`config.mk`:
```
export PLATFORM = asap7
export DESIGN_NAME = penc64to6_rr_flat
export DESIGN_NICKNAME = d
export VERILOG_FILES = /design/src/rtl/penc64to6_rr_pkg.sv /design/src/rtl/penc64to6_rr_if.sv /design/src/rtl/penc64to6_rr_pri_enc8to3.sv /design/src/rtl/penc64to6_rr.sv /design/src/flat_wrapper.sv
export SDC_FILE = /design/constraint.sdc
export NUM_CORES = 1
export LEC_CHECK = 0
export ABC_AREA = 1
export BUFFER_PORTS_ARGS = -buffer_cell BUFx2_ASAP7_75t_R
export CAP_MARGIN = 20
export CORE_MARGIN = 1
export CORE_UTILIZATION = 40
export CORNER = WC
export DETAILED_ROUTE_END_ITERATION = 8
export HOLD_SLACK_MARGIN = 12.0
export PLACE_DENSITY_LB_ADDON = 0.12
export SYNTH_ARGS = -nofsm -noshare
export SYNTH_HDL_FRONTEND = slang
export SYNTH_SLANG_ARGS = --single-unit
```
`constraint.sdc`:
```
# times in ps, capacitances in fF
create_clock -name clk -period 1854 [get_ports clk]
set_clock_uncertainty 10 [all_clocks]
set_input_delay 185.4 -clock clk [delete_from_list [all_inputs] [get_ports clk]]
set_output_delay 185.4 -clock clk [all_outputs]
set_load 0.5 [all_outputs]
```
`src/rtl/penc64to6_rr_pkg.sv`:
```
// Shared types and sizing for the 64-to-6 round-robin encoder.
package penc_pkg;

    localparam int N_REQ = 64;
    localparam int IDX_W = 6;
    localparam int GRP   = 8;
    localparam int GRP_W = 3;

    typedef logic [N_REQ-1:0] req_t;
    typedef logic [IDX_W-1:0] idx_t;

endpackage

```
`src/rtl/penc64to6_rr_if.sv`:
```
// Request/grant bundle between the request sources and the encoder.
interface penc64to6_rr_if;
    import penc_pkg::*;

    logic en;
    req_t req;
    logic out_ready;
    logic out_valid;
    idx_t idx;
    req_t grant;

    modport master (output en, req, out_ready, input out_valid, idx, grant);
    modport slave  (input en, req, out_ready, output out_valid, idx, grant);
endinterface

```
`src/rtl/penc64to6_rr_pri_enc8to3.sv`:
```
// 8-to-3 lowest-set-bit encoder, leaf of the two-level encoder tree.
module pri_enc8to3 (
    input  logic [7:0] x,
    output logic [2:0] b,
    output logic       v
);

    // Scan from the top down so the lowest set bit is the last one written.
    always_comb begin
        b = 3'd0;
        for (int i = 7; i >= 0; i--) begin
            if (x[i]) b = 3'(i);
        end
        v = |x;
    end

endmodule

```
`src/rtl/penc64to6_rr.sv`:
```
// 64-to-6 registered encoder with round-robin (RR=1) or fixed
// lowest-index-first (RR=0) selection, valid/ready on the output.
module penc64to6_rr
    import penc_pkg::*;
#(
    parameter bit RR = 1'b1
) (
    input  logic           clk,
    input  logic           rst_n,
    penc64to6_rr_if.slave  bus
);

    idx_t             ptr;
    req_t             mreq;
    logic [GRP-1:0]   gv_m;
    logic [GRP-1:0]   gv_u;
    logic [GRP_W-1:0] lo_m [GRP];
    logic [GRP_W-1:0] lo_u [GRP];
    logic [GRP_W-1:0] hi_m;
    logic [GRP_W-1:0] hi_u;
    logic             any_m;
    logic             any_u;
    idx_t             sel;
    logic             load;

    // With RR=0 the pointer never leaves 0, so the mask passes everything.
    assign mreq = bus.req & ({N_REQ{1'b1}} << ptr);

    for (genvar g = 0; g < GRP; g++) begin : g_grp
        pri_enc8to3 u_enc_m (.x(mreq[g*GRP +: GRP]),    .b(lo_m[g]), .v(gv_m[g]));
        pri_enc8to3 u_enc_u (.x(bus.req[g*GRP +: GRP]), .b(lo_u[g]), .v(gv_u[g]));
    end

    pri_enc8to3 u_top_m (.x(gv_m), .b(hi_m), .v(any_m));
    pri_enc8to3 u_top_u (.x(gv_u), .b(hi_u), .v(any_u));

    // Masked tree wins when anything at or above the pointer is requesting;
    // otherwise wrap to the lowest request overall.
    always_comb begin
        sel  = any_m ? {hi_m, lo_m[hi_m]} : {hi_u, lo_u[hi_u]};
        load = bus.en & (~bus.out_valid | bus.out_ready);
    end

    // Output registers and round-robin pointer.
    always_ff @(posedge clk or negedge rst_n) begin
        if (!rst_n) begin
            bus.out_valid <= 1'b0;
            bus.idx       <= '0;
            bus.grant     <= '0;
            ptr           <= '0;
        end else if (load) begin
            if (any_u) begin
                bus.out_valid <= 1'b1;
                bus.idx       <= sel;
                bus.grant     <= req_t'(1) << sel;
                if (RR) ptr <= idx_t'(sel + 6'd1);
            end else begin
                bus.out_valid <= 1'b0;
                bus.grant     <= '0;
            end
        end else if (bus.out_valid && bus.out_ready) begin
            // en=0: let the pending index drain, but capture nothing new.
            bus.out_valid <= 1'b0;
            bus.grant     <= '0;
        end
    end

endmodule

```
`src/flat_wrapper.sv`:
```
// flat-port wrapper written by rule: the top's interface ports become plain ports
module penc64to6_rr_flat import penc_pkg::*;
#(
    parameter bit RR = 1'b1
)
  (clk, rst_n, bus_en, bus_req, bus_out_ready, bus_out_valid, bus_idx, bus_grant);
  penc64to6_rr_if bus_i ();
  input  logic clk;
  input  logic rst_n;
  input wire logic [$bits(bus_i.en)-1:0] bus_en;
  input wire logic [$bits(bus_i.req)-1:0] bus_req;
  input wire logic [$bits(bus_i.out_ready)-1:0] bus_out_ready;
  output wire logic [$bits(bus_i.out_valid)-1:0] bus_out_valid;
  output wire logic [$bits(bus_i.idx)-1:0] bus_idx;
  output wire logic [$bits(bus_i.grant)-1:0] bus_grant;
  assign bus_i.en = bus_en;
  assign bus_i.req = bus_req;
  assign bus_i.out_ready = bus_out_ready;
  assign bus_out_valid = bus_i.out_valid;
  assign bus_idx = bus_i.idx;
  assign bus_grant = bus_i.grant;
  penc64to6_rr #(.RR(RR)) u_core (.clk(clk), .rst_n(rst_n), .bus(bus_i));
endmodule
```
* Word level (Yosys, flattened, before mapping)
Index checks and enable logic that the tools add are counted.
** Cells by class
- Add/sub/neg operators :: 1
- Multiplexer cells :: 157
- Shift-type cells :: 2
- Bitwise gates (word level) :: 6
- Reductions and logical operators :: 21
- Magnitude comparators :: 2
** Operators by type and width (count)
- 2-to-1 mux 3 bit :: 148
- 2-to-1 mux 64 bit :: 3
- OR reduction 64 bit :: 2
- OR reduction 8 bit :: 16
- bitwise AND 64 bit :: 1
- left shift 1 x 6 -> 64 bit (first input constant) :: 1
- left shift 64 x 6 -> 64 bit (first input constant) :: 1
- binary-select mux 3 bit (select 3 bit) :: 2
- greater-or-equal comparator 4 bit (second input constant) :: 2
- NOT 3 -> 4 bit :: 2
- adder 6 x 1 -> 6 bit (second input constant) :: 1
- 2-to-1 mux 6 bit :: 1
- 2-to-1 mux 1 bit :: 3
- AND reduction 2 bit :: 1
- nonzero test 2 bit :: 1
- bitwise AND 1 bit :: 1
- logical AND 1 bit :: 1
- NOT 1 bit :: 1
- OR 1 bit :: 1
** Word-level totals
- Register bits after elaboration :: 77
- Output and inout port bits :: 71

* Longest topological paths before layout
Gate-level depths: netlist of run 1.
- Depth after elaboration :: 19
- Gate-level depth with buffers :: 23
- Gate-level depth less buffers :: 22

* By module
From an unflattened synthesis of run 1, not the netlist that was laid out.
** Unflattened totals
- Cell total of the unflattened synthesis :: 995
- Area, all modules :: 113.010 µm²
** Modules (own cells, without submodules)
- penc64to6_rr :: sequential area each 29.189 µm², cells each 599, area an instance 77.580 µm², instances 1
- pri_enc8to3 :: sequential area each 0.000 µm², cells each 22, area an instance 1.968 µm², instances 18

* Worst setup path before layout of run 1
No wires, ideal clock.
- Kind :: input-to-reg
- Start point :: in bus_req[60]
- End point :: reg u_core.bus.grant[43] (netlist name)
- Cell stages on the path :: 20
- Arrival time :: 787.0 ps
- Slack :: 1016.0 ps
- Setup time :: 41.1 ps
- Path buffers :: 2
- Path through :: BUFx2 NOR2x1 AND2x2 NAND2x1 NAND2x1 AOI21x1 OAI21x1 AOI21x1 INVx1 NAND2x1 AOI21x1 INVx1 OAI21x1 NAND2x1 OAI21x1 NOR2x2 AND3x1 BUFx4f NAND3x1 OAI22x1
** Between the ends
- Cells in the longest elaborated chain, start to end :: 18
** Ends and longest elaborated chain
- from (decl) :: line flat_wrapper.sv:11 : input wire logic [$bits(bus_i.req)-1:0] bus_req;
- bitwise AND 64 bit :: line penc64to6_rr.sv:27 : assign mreq = bus.req & ({N_REQ{1'b1}} << ptr);
- OR reduction 8 bit :: line penc64to6_rr_pri_enc8to3.sv:14 : v = |x;
- 2-to-1 mux 3 bit (8 in series) :: line penc64to6_rr_pri_enc8to3.sv:12 : if (x[i]) b = 3'(i);
- NOT 3 -> 4 bit (implied by the code) :: line penc64to6_rr.sv:40 : sel = any_m ? {hi_m, lo_m[hi_m]} : {hi_u, lo_u[hi_u]};
- binary-select mux 3 bit (select 3 bit) :: line penc64to6_rr.sv:40
- 2-to-1 mux 3 bit (implied by the code) (2 in series) :: line penc64to6_rr.sv:40
- 2-to-1 mux 6 bit :: line penc64to6_rr.sv:40
- left shift 1 x 6 -> 64 bit :: line penc64to6_rr.sv:55 : bus.grant <= req_t'(1) << sel;
- 2-to-1 mux 64 bit (*) :: line penc64to6_rr.sv:52 : if (any_u) begin
- 2-to-1 mux 64 bit (*) :: line penc64to6_rr.sv:51 : end else if (load) begin
Every way passes the cells marked *; elsewhere a longest branch is shown, timed or not. The select of a mux whose other input is x is not followed.
A chain may end at the register's enable or synchronous reset.

* Worst setup path in the final report of run 1
- Start point :: reg u_core.ptr[5]
- End point :: reg u_core.ptr[4]
** Between the ends
- Cells in the longest elaborated chain, start to end :: 17
** Ends and longest elaborated chain
- from (decl) :: line penc64to6_rr.sv:13 : idx_t ptr;
- from (signal assigned) :: line penc64to6_rr.sv:56 : if (RR) ptr <= idx_t'(sel + 6'd1);
- left shift 64 x 6 -> 64 bit (*) :: line penc64to6_rr.sv:27
- bitwise AND 64 bit (*) :: line penc64to6_rr.sv:27
- OR reduction 8 bit :: line penc64to6_rr_pri_enc8to3.sv:14
- 2-to-1 mux 3 bit (8 in series) :: line penc64to6_rr_pri_enc8to3.sv:12
- NOT 3 -> 4 bit (implied by the code) :: line penc64to6_rr.sv:40
- binary-select mux 3 bit (select 3 bit) :: line penc64to6_rr.sv:40
- 2-to-1 mux 3 bit (implied by the code) (2 in series) :: line penc64to6_rr.sv:40
- 2-to-1 mux 6 bit (*) :: line penc64to6_rr.sv:40
- adder 6 x 1 -> 6 bit (*) :: line penc64to6_rr.sv:56
Marked as above.

==> Flow_metrics.wiki, run 1 <==
{| class="wikitable"
! Metric !! Value
|-
| Outcome || finished clean
|-
| Pin count of the biggest net entering global routing || 46
|-
| Ratio of cells with drive above 1 in the final layout || 0.248
|-
| Final count of pins violating max slew || 0
|-
| Internal Power || 67.9 µW
|-
| Placeable Area || 293 µm²
|-
| Arrival time at the worst endpoint || 1280 ps
|-
| First-pass GRT wire length || 4520 µm
|-
| Die Y-Extent || 19.3 µm
|-
| Number of global-route vias before repair || 8280
|-
| Ports placed on the boundary || 139
|-
| Cell area power density || 1110 nW/µm²
|-
| Switching power as a share of total power || 0.535
|-
| Total Wirelength || 2910 µm
|-
| Post-DR wirelength/cell || 2.18 µm
|-
| Number of endpoints failing setup at the final stage || 0
|-
| Clock Tree Root || BUFx4_ASAP7_75t_R
|-
| H-tree levels || 3
|-
| Flip-flop and latch area || 29.2 µm²
|-
| Final min period || 1233 ps
|-
| Number of cells traversed by the worst register-to-register path || 19
|-
| Cell Count, Final, Fillers Out || 1334
|-
| Share of the clock period used by the worst path || 0.665
|-
| CTS tree || done
|-
| Most frequent cells in the layout || INVx1_ASAP7_75t_R, BUFx2_ASAP7_75t_R, OAI21x1_ASAP7_75t_R
|-
| Number of hold buffers added after CTS || 0
|-
| Starting Density || 0.407
|-
| Routed via count divided by cell count || 6.66
|-
| Die Wd || 19.3 µm
|-
| Synthesis-stage register bit count || 77
|-
| Global-route usage over all layers || 0.0973
|-
| Post-synthesis area per instance || 0.118 µm²
|-
| Post-CTS Setup Inserts || 0
|-
| Area delta synth->final || 12.2%
|-
| Sequential cell fraction of total power || 0.216
|-
| Most common cell after layout, fill and taps aside || INVx1_ASAP7_75t_R
|-
| Most used flip-flop cell after synthesis || DFFASRHQNx1_ASAP7_75t_R
|-
| Total Power Consumption || 149 µW
|-
| Hold-critical path depth || 1
|-
| Iter 0 DRT Violations || 139
|-
| Latest clock arrival within the worst-skew pair || 96 ps
|-
| TritonCTS Sinks || 77
|-
| TritonRoute pass-1 iters || 4
|-
| Cell count after synthesis || 1008
|-
| Total via count in the routed design || 8887
|-
| Count of final hold-check violations || 0
|-
| Detailed Place HPWL || 2440 µm
|-
| Layout filler cell count || 1640
|-
| Std cell rows || 63
|-
| Slew HR || 0.187
|-
| Number of distinct standard cells referenced by the synthesized netlist || 41
|-
| Cell area after technology mapping || 119 µm²
|-
| Worst setup EP type || flop
|-
| IR Drop Worst-Case VDD || 451 µV
|-
| Final nets || 1272
|-
| Part of the total power dissipated in combinational logic || 0.625
|-
| Pleak || 1.36 µW
|-
| Proportion of synthesized chip area in sequential cells || 0.245
|-
| F_max || 811 MHz
|-
| Share of synthesized registers carrying an async set or reset || 1.00
|-
| Number of cells in the design after placement || 1319
|-
| Die Outline Area || 371 µm²
|-
| Maxcap violations || 0
|-
| Post-route setup TNS || 0 ps
|-
| Top fanout value on the critical path || 28
|-
| Unrepaired setup endpoints after global routing || false
|-
| Worst hold path class || flop to flop
|-
| Crit path kind || flop to flop
|-
| GPL Wtd Cong || 0.604
|-
| Worst-margin pin slew || 260 ps
|-
| Remaining Overflow, GRT || 0
|-
| Maximum buffer depth of the clock tree || 2
|-
| N_diodes || 0
|-
| Post-CTS clock slew at the launch and capture registers of the worst setup and hold paths || 40 ps
|-
| CTS resizes || 0
|-
| Area occupied by multi-input gates || 74.7 µm²
|-
| Clock share of power || 0.160
|-
| Count of buffers from port buffering || 138
|-
| Kind of launch point of the worst setup path || flop
|-
| Required time at the endpoint of the critical path || 1901 ps
|-
| Net switching power figure || 79.8 µW
|-
| Number of buffers inserted during clock tree synthesis || 9
|-
| Synth warnings || 1
|-
| Final antenna-violating net count || 0
|-
| # DRC || 0
|}
==> logic make-up after synthesis <==
logic type      synth area share
compound gates             0.298
simple gates               0.326
other cells             0.000367
xor+xnor                 0.00281
buf+inv                    0.128
flops                      0.245
==> critical path, cell delays in order (launching register included) <==
cell,delay (ps)
DFFASRHQNx1_ASAP7_75t_R,90
BUFx2_ASAP7_75t_R,118
NOR2x2_ASAP7_75t_R,138
INVx1_ASAP7_75t_R,78
OAI21x1_ASAP7_75t_R,38
NAND2x2_ASAP7_75t_R,28
INVx1_ASAP7_75t_R,17
NAND2x1_ASAP7_75t_R,25
NOR2x1_ASAP7_75t_R,29
OAI21x1_ASAP7_75t_R,24
AOI21x1_ASAP7_75t_R,18
OAI21x1_ASAP7_75t_R,79
NAND2x2_ASAP7_75t_R,56
INVx2_ASAP7_75t_R,33
AO21x2_ASAP7_75t_R,125
INVx2_ASAP7_75t_R,65
BUFx2_ASAP7_75t_R,116
OAI21x1_ASAP7_75t_R,45
NAND2x1_ASAP7_75t_R,22
OAI21x1_ASAP7_75t_R,20
==> cell usage after synthesis (3+ instances only) <==
cell | n | area (µm²)
BUFx2_ASAP7_75t_R | 15 | 1.09
NAND2x2_ASAP7_75t_R | 14 | 2.04
OA21x2_ASAP7_75t_R | 11 | 1.12
NAND3x1_ASAP7_75t_R | 13 | 2.08
AND2x4_ASAP7_75t_R | 6 | 0.875
INVx1_ASAP7_75t_R | 214 | 9.36
NAND3x2_ASAP7_75t_R | 20 | 5.83
BUFx3_ASAP7_75t_R | 3 | 0.262
NOR2x1_ASAP7_75t_R | 82 | 7.17
BUFx4f_ASAP7_75t_R | 4 | 0.467
OAI22x1_ASAP7_75t_R | 46 | 6.71
OR4x1_ASAP7_75t_R | 13 | 1.33
AND3x1_ASAP7_75t_R | 29 | 2.54
NOR3x1_ASAP7_75t_R | 8 | 1.28
BUFx6f_ASAP7_75t_R | 12 | 1.75
AOI211x1_ASAP7_75t_R | 8 | 1.40
AND2x2_ASAP7_75t_R | 48 | 4.20
INVx2_ASAP7_75t_R | 11 | 0.642
NOR2x2_ASAP7_75t_R | 9 | 1.31
OR3x1_ASAP7_75t_R | 23 | 2.01
BUFx12f_ASAP7_75t_R | 4 | 1.05
AO21x1_ASAP7_75t_R | 57 | 4.99
OAI21x1_ASAP7_75t_R | 100 | 11.7
DFFASRHQNx1_ASAP7_75t_R | 77 | 29.2
AOI21x1_ASAP7_75t_R | 74 | 8.63
NAND2x1_ASAP7_75t_R | 88 | 7.70
==> final cells by class <==
| type | instances | share of cell area |
|---|---|---|
| Multi-Input combinational cell | 662 | 0.559 |
| Sequential cell | 77 | 0.218 |
| Timing Repair Buffer | 149 | 0.0813 |
| Inverter | 228 | 0.0774 |
| Tap cell | 126 | 0.0275 |
| Tie cell | 77 | 0.0252 |
| Clock buffer | 10 | 0.00839 |
| Clock inverter | 5 | 0.00316 |
==> sequential cells by signal, indices dropped and copies added, names as in the netlist <==
register / count
u_core.ptr: 6
u_core.bus.out_valid: 1
u_core.bus.idx: 6
u_core.bus.grant: 64
==> through the flow <==
stage	setup slack [ps]	utilization	cell area (µm²)	hold slack, ps
after floorplan	1016	-	123	70.1
after global placement	654	0.451	132	74.6
after detailed placement	635	0.451	132	74.8
after CTS	622	0.456	134	74.0
after global routing	569	0.456	134	76.1
final	621	0.456	134	73.2
==> layer usage <==
layer / wire [µm] / track usage / vias up
M1: - / - / 3540
M2: 1180 / 0.234 / 4862
M3: 1450 / 0.200 / 425
M4: 224 / 0.0234 / 60
M5: 58 / 0.0155 / 0
M6: 0 / 0 / 0
M7: 0 / 0 / -
==> power by group through the flow <==
stage	registers (µW)	clock network (µW)	logic [µW]
5_1_grt	32.4	25.3	98.4
4_1_cts	32.2	24.1	94.0
3_5_place_dp	32.9	0	93.9
2_1_floorplan	31.6	0	85.0
3_3_place_gp	32.9	0	93.6
6_report	32.2	23.8	93.1
==> worst paths after layout <==
path	from	end	slack [ps]
min	u_core.bus.grant[31]	u_core.bus.grant[31]	73
min in group asynchronous	rst_n	u_core.bus.grant[38]	102
max	u_core.ptr[5]	u_core.ptr[4]	621
max in group asynchronous	rst_n	u_core.bus.grant[23]	1519
min reg2reg	u_core.bus.grant[31]	u_core.bus.grant[31]	73
max reg2reg	u_core.ptr[5]	u_core.ptr[4]	621
No activity file was read; power rests on OpenSTA's default activity.
==> run 2: changes to the inputs <==
clock period = 1020 ps   (was 1854 ps; I/O delays follow)
==> run 2 against run 1 <==
  * Die area is the same
  * Sequential cell count stayed put
  * Setup slack got worse by 580 ps
  * Sequential power increased by 80%
  * Power grew 86%
  * First-iteration DRC count down 2.2%
  * Register-to-register slack worse by 580 ps
  * Final cell count up 1.5%
  * Global-route usage is essentially flat
  * Non-clock buffer count is 19 higher
  * Design area grew 1.6%
  * Worst hold slack got worse by 47 ps
==> Flow_metrics.wiki, run 2 (synthesis results as in run 1) <==
{| class="wikitable"
! Metric !! Value
|-
| Starting Density || 0.407 (unchanged)
|-
| CP max stage delay || 155 ps (was 138 ps)
|-
| Post-route setup TNS || 0 ps (unchanged)
|-
| Most common cell after layout, fill and taps aside || INVx1_ASAP7_75t_R (unchanged)
|-
| Kind of launch point of the worst setup path || flop (unchanged)
|-
| Count of buffers from port buffering || 138 (unchanged)
|-
| Worst-margin pin slew || 242 ps (was 260 ps)
|-
| Pleak || 1.42 µW (was 1.36 µW)
|-
| Crit path kind || flop to flop (unchanged)
|-
| Largest delay contributor family on the critical path || simple AND/OR/NAND/NOR gates (was buffers and inverters)
|-
| Worst hold path class || input port to asynchronous set/reset pin (was flop to flop)
|-
| Remaining Overflow, GRT || 0 (unchanged)
|-
| Total via count in the routed design || 8969 (was 8887)
|-
| H-tree levels || 3 (unchanged)
|-
| Final min period || 979 ps (was 1233 ps)
|-
| Number of endpoints failing setup at the final stage || 0 (unchanged)
|-
| Switching power as a share of total power || 0.529 (was 0.535)
|-
| TritonRoute pass-1 iters || 4 (unchanged)
|-
| Die Outline Area || 371 µm² (unchanged)
|-
| Placeable Area || 293 µm² (unchanged)
|-
| Part of the total power dissipated in combinational logic || 0.634 (was 0.625)
|-
| IR Drop Worst-Case VDD || 871 µV (was 451 µV)
|-
| GPL Wtd Cong || 0.583 (was 0.604)
|-
| Largest registers || u_core.bus.grant x64, u_core.bus.idx x6, u_core.ptr x6 (unchanged)
|-
| Max FFs per register || 64 (unchanged)
|-
| Ratio of cells with drive above 1 in the final layout || 0.259 (was 0.248)
|-
| CTS tree || done (unchanged)
|-
| N_diodes || 0 (unchanged)
|-
| Area delta synth->final || 14.1% (was 12.2%)
|-
| Unrepaired setup endpoints after global routing || false (unchanged)
|-
| Maxcap violations || 0 (unchanged)
|-
| Sequential cell fraction of total power || 0.208 (was 0.216)
|-
| Top fanout value on the critical path || 8 (was 28)
|-
| Internal Power || 129 µW (was 67.9 µW)
|-
| Pin count of the biggest net entering global routing || 47 (was 46)
|-
| Post-CTS Setup Inserts || 0 (unchanged)
|-
| Maximum buffer depth of the clock tree || 2 (unchanged)
|-
| Global-route usage over all layers || 0.0971 (was 0.0973)
|-
| Share of the clock period used by the worst path || 0.959 (was 0.665)
|-
| Die Y-Extent || 19.3 µm (unchanged)
|-
| Clock share of power || 0.157 (was 0.160)
|-
| Total buffers and inverters traversed by the critical path || 3 (was 6)
|-
| TritonCTS Sinks || 77 (unchanged)
|-
| Detailed Place HPWL || 2470 µm (was 2440 µm)
|-
| Cell area power density || 2040 nW/µm² (was 1110 nW/µm²)
|-
| R2R Path End || u_core.bus.grant[45] (was u_core.ptr[4])
|-
| Critical-path cell list || BUFx2 -> OAI21x1 -> AND2x2 -> OR3x1 -> AND2x2 -> NAND2x1 -> NOR2x1 -> NAND2x2 -> NOR2x2 -> AOI21x1 -> INVx1 -> AOI21x1 -> NAND2x1 -> AOI21x1 -> AND3x1 -> BUFx3 -> NAND3x2 -> OAI22x1 (was BUFx2 -> NOR2x2 -> INVx1 -> OAI21x1 -> NAND2x2 -> INVx1 -> NAND2x1 -> NOR2x1 -> OAI21x1 -> AOI21x1 -> OAI21x1 -> NAND2x2 -> INVx2 -> AO21x2 -> INVx2 -> BUFx2 -> OAI21x1 -> NAND2x1 -> OAI21x1)
|-
| Std cell rows || 63 (unchanged)
|-
| Iter 0 DRT Violations || 136 (was 139)
|-
| Number of cells traversed by the worst register-to-register path || 18 (was 19)
|-
| Net switching power figure || 147 µW (was 79.8 µW)
|-
| Post-CTS clock slew at the launch and capture registers of the worst setup and hold paths || 39 ps (was 40 ps)
|-
| Critical path's most frequent cell || AOI21x1_ASAP7_75t_R (was OAI21x1_ASAP7_75t_R)
|-
| Ports placed on the boundary || 139 (unchanged)
|-
| Die Wd || 19.3 µm (unchanged)
|-
| Clock Tree Root || BUFx4_ASAP7_75t_R (unchanged)
|-
| Layout filler cell count || 1709 (was 1640)
|-
| Required time at the endpoint of the critical path || 1064 ps (was 1901 ps)
|-
| Routed via count divided by cell count || 6.62 (was 6.66)
|-
| Most frequent cells in the layout || INVx1_ASAP7_75t_R, BUFx2_ASAP7_75t_R, OAI21x1_ASAP7_75t_R (unchanged)
|-
| F_max || 1020 MHz (was 811 MHz)
|-
| Latest clock arrival within the worst-skew pair || 92 ps (was 96 ps)
|-
| Library cell contributing the largest single delay on the critical path || DFFASRHQNx1_ASAP7_75t_R (was NOR2x2_ASAP7_75t_R)
|-
| Final nets || 1292 (was 1272)
|-
| Final core utilization || 0.464 (was 0.456)
|-
| First-pass GRT wire length || 4510 µm (was 4520 µm)
|-
| Beginning of the worst register-to-register path || u_core.ptr[2] (was u_core.ptr[5])
|-
| # DRC || 0 (unchanged)
|-
| Number of buffers inserted during clock tree synthesis || 9 (unchanged)
|-
| Final count of pins violating max slew || 0 (unchanged)
|-
| Register with the most flip-flops || u_core.bus.grant (unchanged)
|-
| Post-DR wirelength/cell || 2.18 µm (about the same)
|-
| Worst setup EP type || flop (unchanged)
|-
| Number of global-route vias before repair || 8344 (was 8280)
|-
| Total Wirelength || 2950 µm (was 2910 µm)
|-
| Arrival time at the worst endpoint || 1023 ps (was 1280 ps)
|-
| CTS resizes || 0 (unchanged)
|-
| Slew HR || 0.244 (was 0.187)
|-
| Final antenna-violating net count || 0 (unchanged)
|-
| Setup slack on the worst flop-to-flop path || 41 ps (was 621 ps)
|-
| Count of final hold-check violations || 0 (unchanged)
|-
| Outcome || finished clean (unchanged)
|}
[run 2: power groups by stage]
stage          clock (µW)  sequential (µW)  combinational [µW]
6_report             43.6             57.8                 176
5_1_grt              46.2             58.2                 185
4_1_cts              44.3             57.8                 177
3_5_place_dp            0             59.1                 177
3_3_place_gp            0             59.1                 177
2_1_floorplan           0             57.3                 154
[run 2: per-stage QoR]
step / setup slack [ps] / total power [µW] / instance area, µm² / instances / hold slack (ps)
3_3_place_gp: 45.7 / 236 / 134 / 1337 / 73.6
3_5_place_dp: 36.3 / 236 / 134 / 1337 / 73.5
6_report: 41.5 / 277 / 136 / 1354 / 25.9
4_1_cts: 31.1 / 279 / 136 / 1353 / 31.8
2_1_floorplan: 208 / 211 / 123 / 1084 / 63.8
5_1_grt: 8.43 / 290 / 136 / 1354 / 27.3
[run 2: repair_timing]
item                                   4_1_cts  5_1_grt
setup endpoints to repair                    0       26
endpoints found under the hold margin        1        0
hold buffers                                 1        0
[run 2: worst register-to-register path, stage delays in order (launching register included)]
cell and delay, ps:
DFFASRHQNx1_ASAP7_75t_R 155, BUFx2_ASAP7_75t_R 91, OAI21x1_ASAP7_75t_R 51, AND2x2_ASAP7_75t_R 50, OR3x1_ASAP7_75t_R 46, AND2x2_ASAP7_75t_R 36, NAND2x1_ASAP7_75t_R 27, NOR2x1_ASAP7_75t_R 49
NAND2x2_ASAP7_75t_R 64, NOR2x2_ASAP7_75t_R 61, AOI21x1_ASAP7_75t_R 36, INVx1_ASAP7_75t_R 20, AOI21x1_ASAP7_75t_R 21, NAND2x1_ASAP7_75t_R 20, AOI21x1_ASAP7_75t_R 53, AND3x1_ASAP7_75t_R 52
BUFx3_ASAP7_75t_R 50, NAND3x2_ASAP7_75t_R 24, OAI22x1_ASAP7_75t_R 25
[run 2: metal layers]
metal	vias to the layer above	global-route usage	share of wire	wire, µm
M1	3580	-	-	-
M3	400	0.203	0.50	1470
M6	0	0	0	0
M5	0	0.0204	0.025	75
M7	-	0	0	0
M2	4926	0.230	0.41	1200
M4	63	0.0180	0.069	204
[run 2: worst max path at each step]
stage                        from                   end  cells past startpoint
floorplan           u_core.ptr[2]  u_core.bus.grant[51]                     18
global placement    u_core.ptr[2]  u_core.bus.grant[23]                     19
detailed placement  u_core.ptr[5]  u_core.bus.grant[60]                     18
CTS                 u_core.ptr[5]  u_core.bus.grant[12]                     18
global route        u_core.ptr[2]  u_core.bus.grant[23]                     19
finish              u_core.ptr[2]  u_core.bus.grant[45]                     18
[run 2: cell type report]
| class | count | area [µm²] | share of cell area |
|---|---|---|---|
| Inverter | 228 | 10.4 | 0.0761 |
| Timing Repair Buffer | 168 | 12.8 | 0.0938 |
| Multi-Input combinational cell | 663 | 74.8 | 0.550 |
| Tap cell | 126 | 3.67 | 0.0270 |
| Tie cell | 77 | 3.37 | 0.0248 |
| Clock buffer | 11 | 1.20 | 0.00879 |
| Clock inverter | 4 | 0.583 | 0.00429 |
| Sequential cell | 77 | 29.2 | 0.215 |
==> run 3: changes to the inputs <==
CELL_PAD_IN_SITES_DETAIL_PLACEMENT = 0   (was default)
CELL_PAD_IN_SITES_GLOBAL_PLACEMENT = 1   (was default)
==> run 3 against run 2 <==
  * Register-to-register slack gained 13 ps
  * Fmax grew 1.4%
  * Sequential cell count is the same
  * Die area is the same
  * Non-clock buffer count shrank 3
  * Via count grew 0.41%
  * First-iteration DRC count grew 15%
  * Combinational power is essentially flat
  * Setup slack gained 13 ps
  * Clock power grew 0.9%
  * Core utilization shrank 0.099 points
  * Sequential share of layout area is essentially flat
  * Largest cell class unchanged
==> Flow_metrics.wiki, run 3 (synthesis results as in run 1) <==
{| class="wikitable"
! Metric !! Value
|-
| Total Wirelength || 2940 µm (was 2950 µm)
|-
| Clock Tree Root || BUFx4_ASAP7_75t_R (unchanged)
|-
| F_max || 1040 MHz (was 1020 MHz)
|-
| Std cell rows || 63 (unchanged)
|-
| Remaining Overflow, GRT || 0 (unchanged)
|-
| Largest registers || u_core.bus.grant x64, u_core.bus.idx x6, u_core.ptr x6 (unchanged)
|-
| First-pass GRT wire length || 4540 µm (was 4510 µm)
|-
| Share of the clock period used by the worst path || 0.946 (was 0.959)
|-
| CTS tree || done (unchanged)
|-
| Kind of launch point of the worst setup path || flop (unchanged)
|-
| Post-route setup TNS || 0 ps (unchanged)
|-
| Library cell contributing the largest single delay on the critical path || AND3x1_ASAP7_75t_R (was DFFASRHQNx1_ASAP7_75t_R)
|-
| Max FFs per register || 64 (unchanged)
|-
| Count of final hold-check violations || 0 (unchanged)
|-
| Pin count of the biggest net entering global routing || 48 (was 47)
|-
| Number of endpoints failing setup at the final stage || 0 (unchanged)
|-
| Count of buffers from port buffering || 138 (unchanged)
|-
| Critical-path cell list || BUFx3 -> NAND2x2 -> INVx3 -> AND3x1 -> NOR2x1 -> INVx2 -> NOR2x2 -> INVx2 -> NOR2x1 -> NAND2x2 -> NOR2x2 -> AOI21x1 -> INVx1 -> AOI21x1 -> NAND2x1 -> AOI21x1 -> AND3x1 -> NAND3x2 -> OAI22x1 (was BUFx2 -> OAI21x1 -> AND2x2 -> OR3x1 -> AND2x2 -> NAND2x1 -> NOR2x1 -> NAND2x2 -> NOR2x2 -> AOI21x1 -> INVx1 -> AOI21x1 -> NAND2x1 -> AOI21x1 -> AND3x1 -> BUFx3 -> NAND3x2 -> OAI22x1)
|-
| Worst setup EP type || flop (unchanged)
|-
| # DRC || 0 (unchanged)
|-
| Area occupied by multi-input gates || 74.7 µm² (was 74.8 µm²)
|-
| Maximum buffer depth of the clock tree || 2 (unchanged)
|-
| Cell area power density || 2020 nW/µm² (was 2040 nW/µm²)
|-
| Slew HR || 0.292 (was 0.244)
|-
| Final nets || 1288 (was 1292)
|-
| Iter 0 DRT Violations || 156 (was 136)
|-
| Routed length on M2 || 1160 µm (was 1200 µm)
|-
| IR Drop Worst-Case VDD || 858 µV (was 871 µV)
|-
| Post-CTS clock slew at the launch and capture registers of the worst setup and hold paths || 45 ps (was 39 ps)
|-
| Die Outline Area || 371 µm² (unchanged)
|-
| Layout filler cell count || 1695 (was 1709)
|-
| Global-route usage over all layers || 0.0975 (was 0.0971)
|-
| Die Y-Extent || 19.3 µm (unchanged)
|-
| Final min period || 965 ps (was 979 ps)
|-
| Post-DR wirelength/cell || 2.17 µm (was 2.18 µm)
|-
| Top fanout value on the critical path || 26 (was 8)
|-
| Crit path kind || flop to flop (unchanged)
|-
| Worst-margin pin slew || 227 ps (was 242 ps)
|-
| Number of global-route vias before repair || 8464 (was 8344)
|-
| Area delta synth->final || 13.8% (was 14.1%)
|-
| Final antenna-violating net count || 0 (unchanged)
|-
| Flip-flop and latch area || 29.2 µm² (unchanged)
|-
| Most common cell after layout, fill and taps aside || INVx1_ASAP7_75t_R (unchanged)
|-
| Register with the most flip-flops || u_core.bus.grant (unchanged)
|-
| CP max stage delay || 123 ps (was 155 ps)
|-
| Worst hold path class || input port to flop (was input port to asynchronous set/reset pin)
|-
| Maxcap violations || 0 (unchanged)
|-
| TritonRoute pass-1 iters || 3 (was 4)
|-
| Ports placed on the boundary || 139 (unchanged)
|-
| Detailed Place HPWL || 2490 µm (was 2470 µm)
|-
| N_diodes || 0 (unchanged)
|-
| TritonCTS Sinks || 77 (unchanged)
|-
| Starting Density || 0.407 (unchanged)
|-
| Ratio of cells with drive above 1 in the final layout || 0.258 (was 0.259)
|-
| Outcome || finished clean (unchanged)
|-
| Required time at the endpoint of the critical path || 1068 ps (was 1064 ps)
|-
| Die Wd || 19.3 µm (unchanged)
|-
| Total Power Consumption || 274 µW (was 277 µW)
|-
| Most frequent cells in the layout || INVx1_ASAP7_75t_R, BUFx2_ASAP7_75t_R, OAI21x1_ASAP7_75t_R (unchanged)
|-
| Routed via count divided by cell count || 6.67 (was 6.62)
|-
| M4 routed WL || 214 µm (was 204 µm)
|-
| Highest layer used for signal routing || M5 (unchanged)
|-
| Latest clock arrival within the worst-skew pair || 95 ps (was 92 ps)
|-
| Number of buffers inserted during clock tree synthesis || 9 (unchanged)
|-
| Final count of pins violating max slew || 0 (unchanged)
|-
| CTS resizes || 0 (unchanged)
|-
| Total via count in the routed design || 9006 (was 8969)
|-
| Pleak || 1.41 µW (was 1.42 µW)
|-
| Arrival time at the worst endpoint || 1013 ps (was 1023 ps)
|-
| Critical path's most frequent cell || AOI21x1_ASAP7_75t_R (unchanged)
|-
| GPL Wtd Cong || 0.578 (was 0.583)
|-
| Unrepaired setup endpoints after global routing || false (unchanged)
|-
| H-tree levels || 3 (unchanged)
|-
| Placeable Area || 293 µm² (unchanged)
|-
| Total length of routed M3 wires || 1500 µm (was 1470 µm)
|}
==> run 3: cell types whose count changed in the layout (fill, tap and decap cells not counted), sizes merged <==
cell / previous run / this run
BUF: 179 / 174
INV: 231 / 234
NOR2: 92 / 91
==> run 3: what timing repair did <==
item	in CTS	in global routing
setup endpoints to repair	0	12
setup buffers	0	2
hold buffers	2	0
hold endpoints to repair	20	0
==> run 3: path summary, 6_finish.rpt <==
kind / start / endpoint / slack (ps) / depth (start not counted)
worst max-delay path: u_core.ptr[5] / u_core.bus.grant[60] / 55 / 19
worst min-delay path: bus_out_ready / u_core.bus.out_valid / 28 / 3
worst max register to register: u_core.ptr[5] / u_core.bus.grant[60] / 55 / 19
worst min register to register: u_core.bus.grant[55] / u_core.bus.grant[55] / 72 / 1
max in group asynchronous: rst_n / u_core.bus.grant[56] / 773 / 3
min in group asynchronous: rst_n / u_core.bus.grant[10] / 33 / 2
==> run 3: stage by stage <==
stage                     setup WS, ps  hold WS [ps]  instance area (µm²)   util  instances
after floorplan                    208          63.8                  123      -       1084
after global placement            51.2          73.4                  133  0.455       1331
after detailed placement          44.5          73.1                  133  0.455       1331
after CTS                         38.4          25.1                  135  0.462       1349
after global routing              14.1          25.4                  136  0.463       1351
final                             54.7          27.9                  136  0.463       1351
==> run 3: worst max-delay path, delay by kind of cell (launching register included) <==
| family | cells | cell delay (ps) |
|---|---|---|
| and+or+nand+nor | 10 | 473 |
| DFF | 1 | 119 |
| buffers and inverters | 5 | 178 |
| AOI/OAI and AO/OA | 4 | 130 |
==> run 3: where the power goes <==
group / internal, µW / leakage [µW] / switching (µW)
clock network: 15.9 / 0.0266 / 28.1
logic: 57.1 / 1.24 / 116
registers: 51.4 / 0.143 / 4.63
total: 124 / 1.41 / 149
==> run 3: per-layer routing <==
metal  global-route usage  up-vias
M4                 0.0217       61
M5                 0.0171        0
M6                      0        0
M2                  0.224     4968
M7                      0        -
M3                  0.209      403
M1                      -     3574
==> run 3: final cells by class <==
cell class              instances  share of cell area
clock inverters                 7             0.00666
clock buffers                   9             0.00677
well taps                     126              0.0271
multi-input cells             662               0.551
tie cells                      77              0.0248
inverters                     228              0.0763
flip-flops and latches         77               0.215
repair buffers                165              0.0922
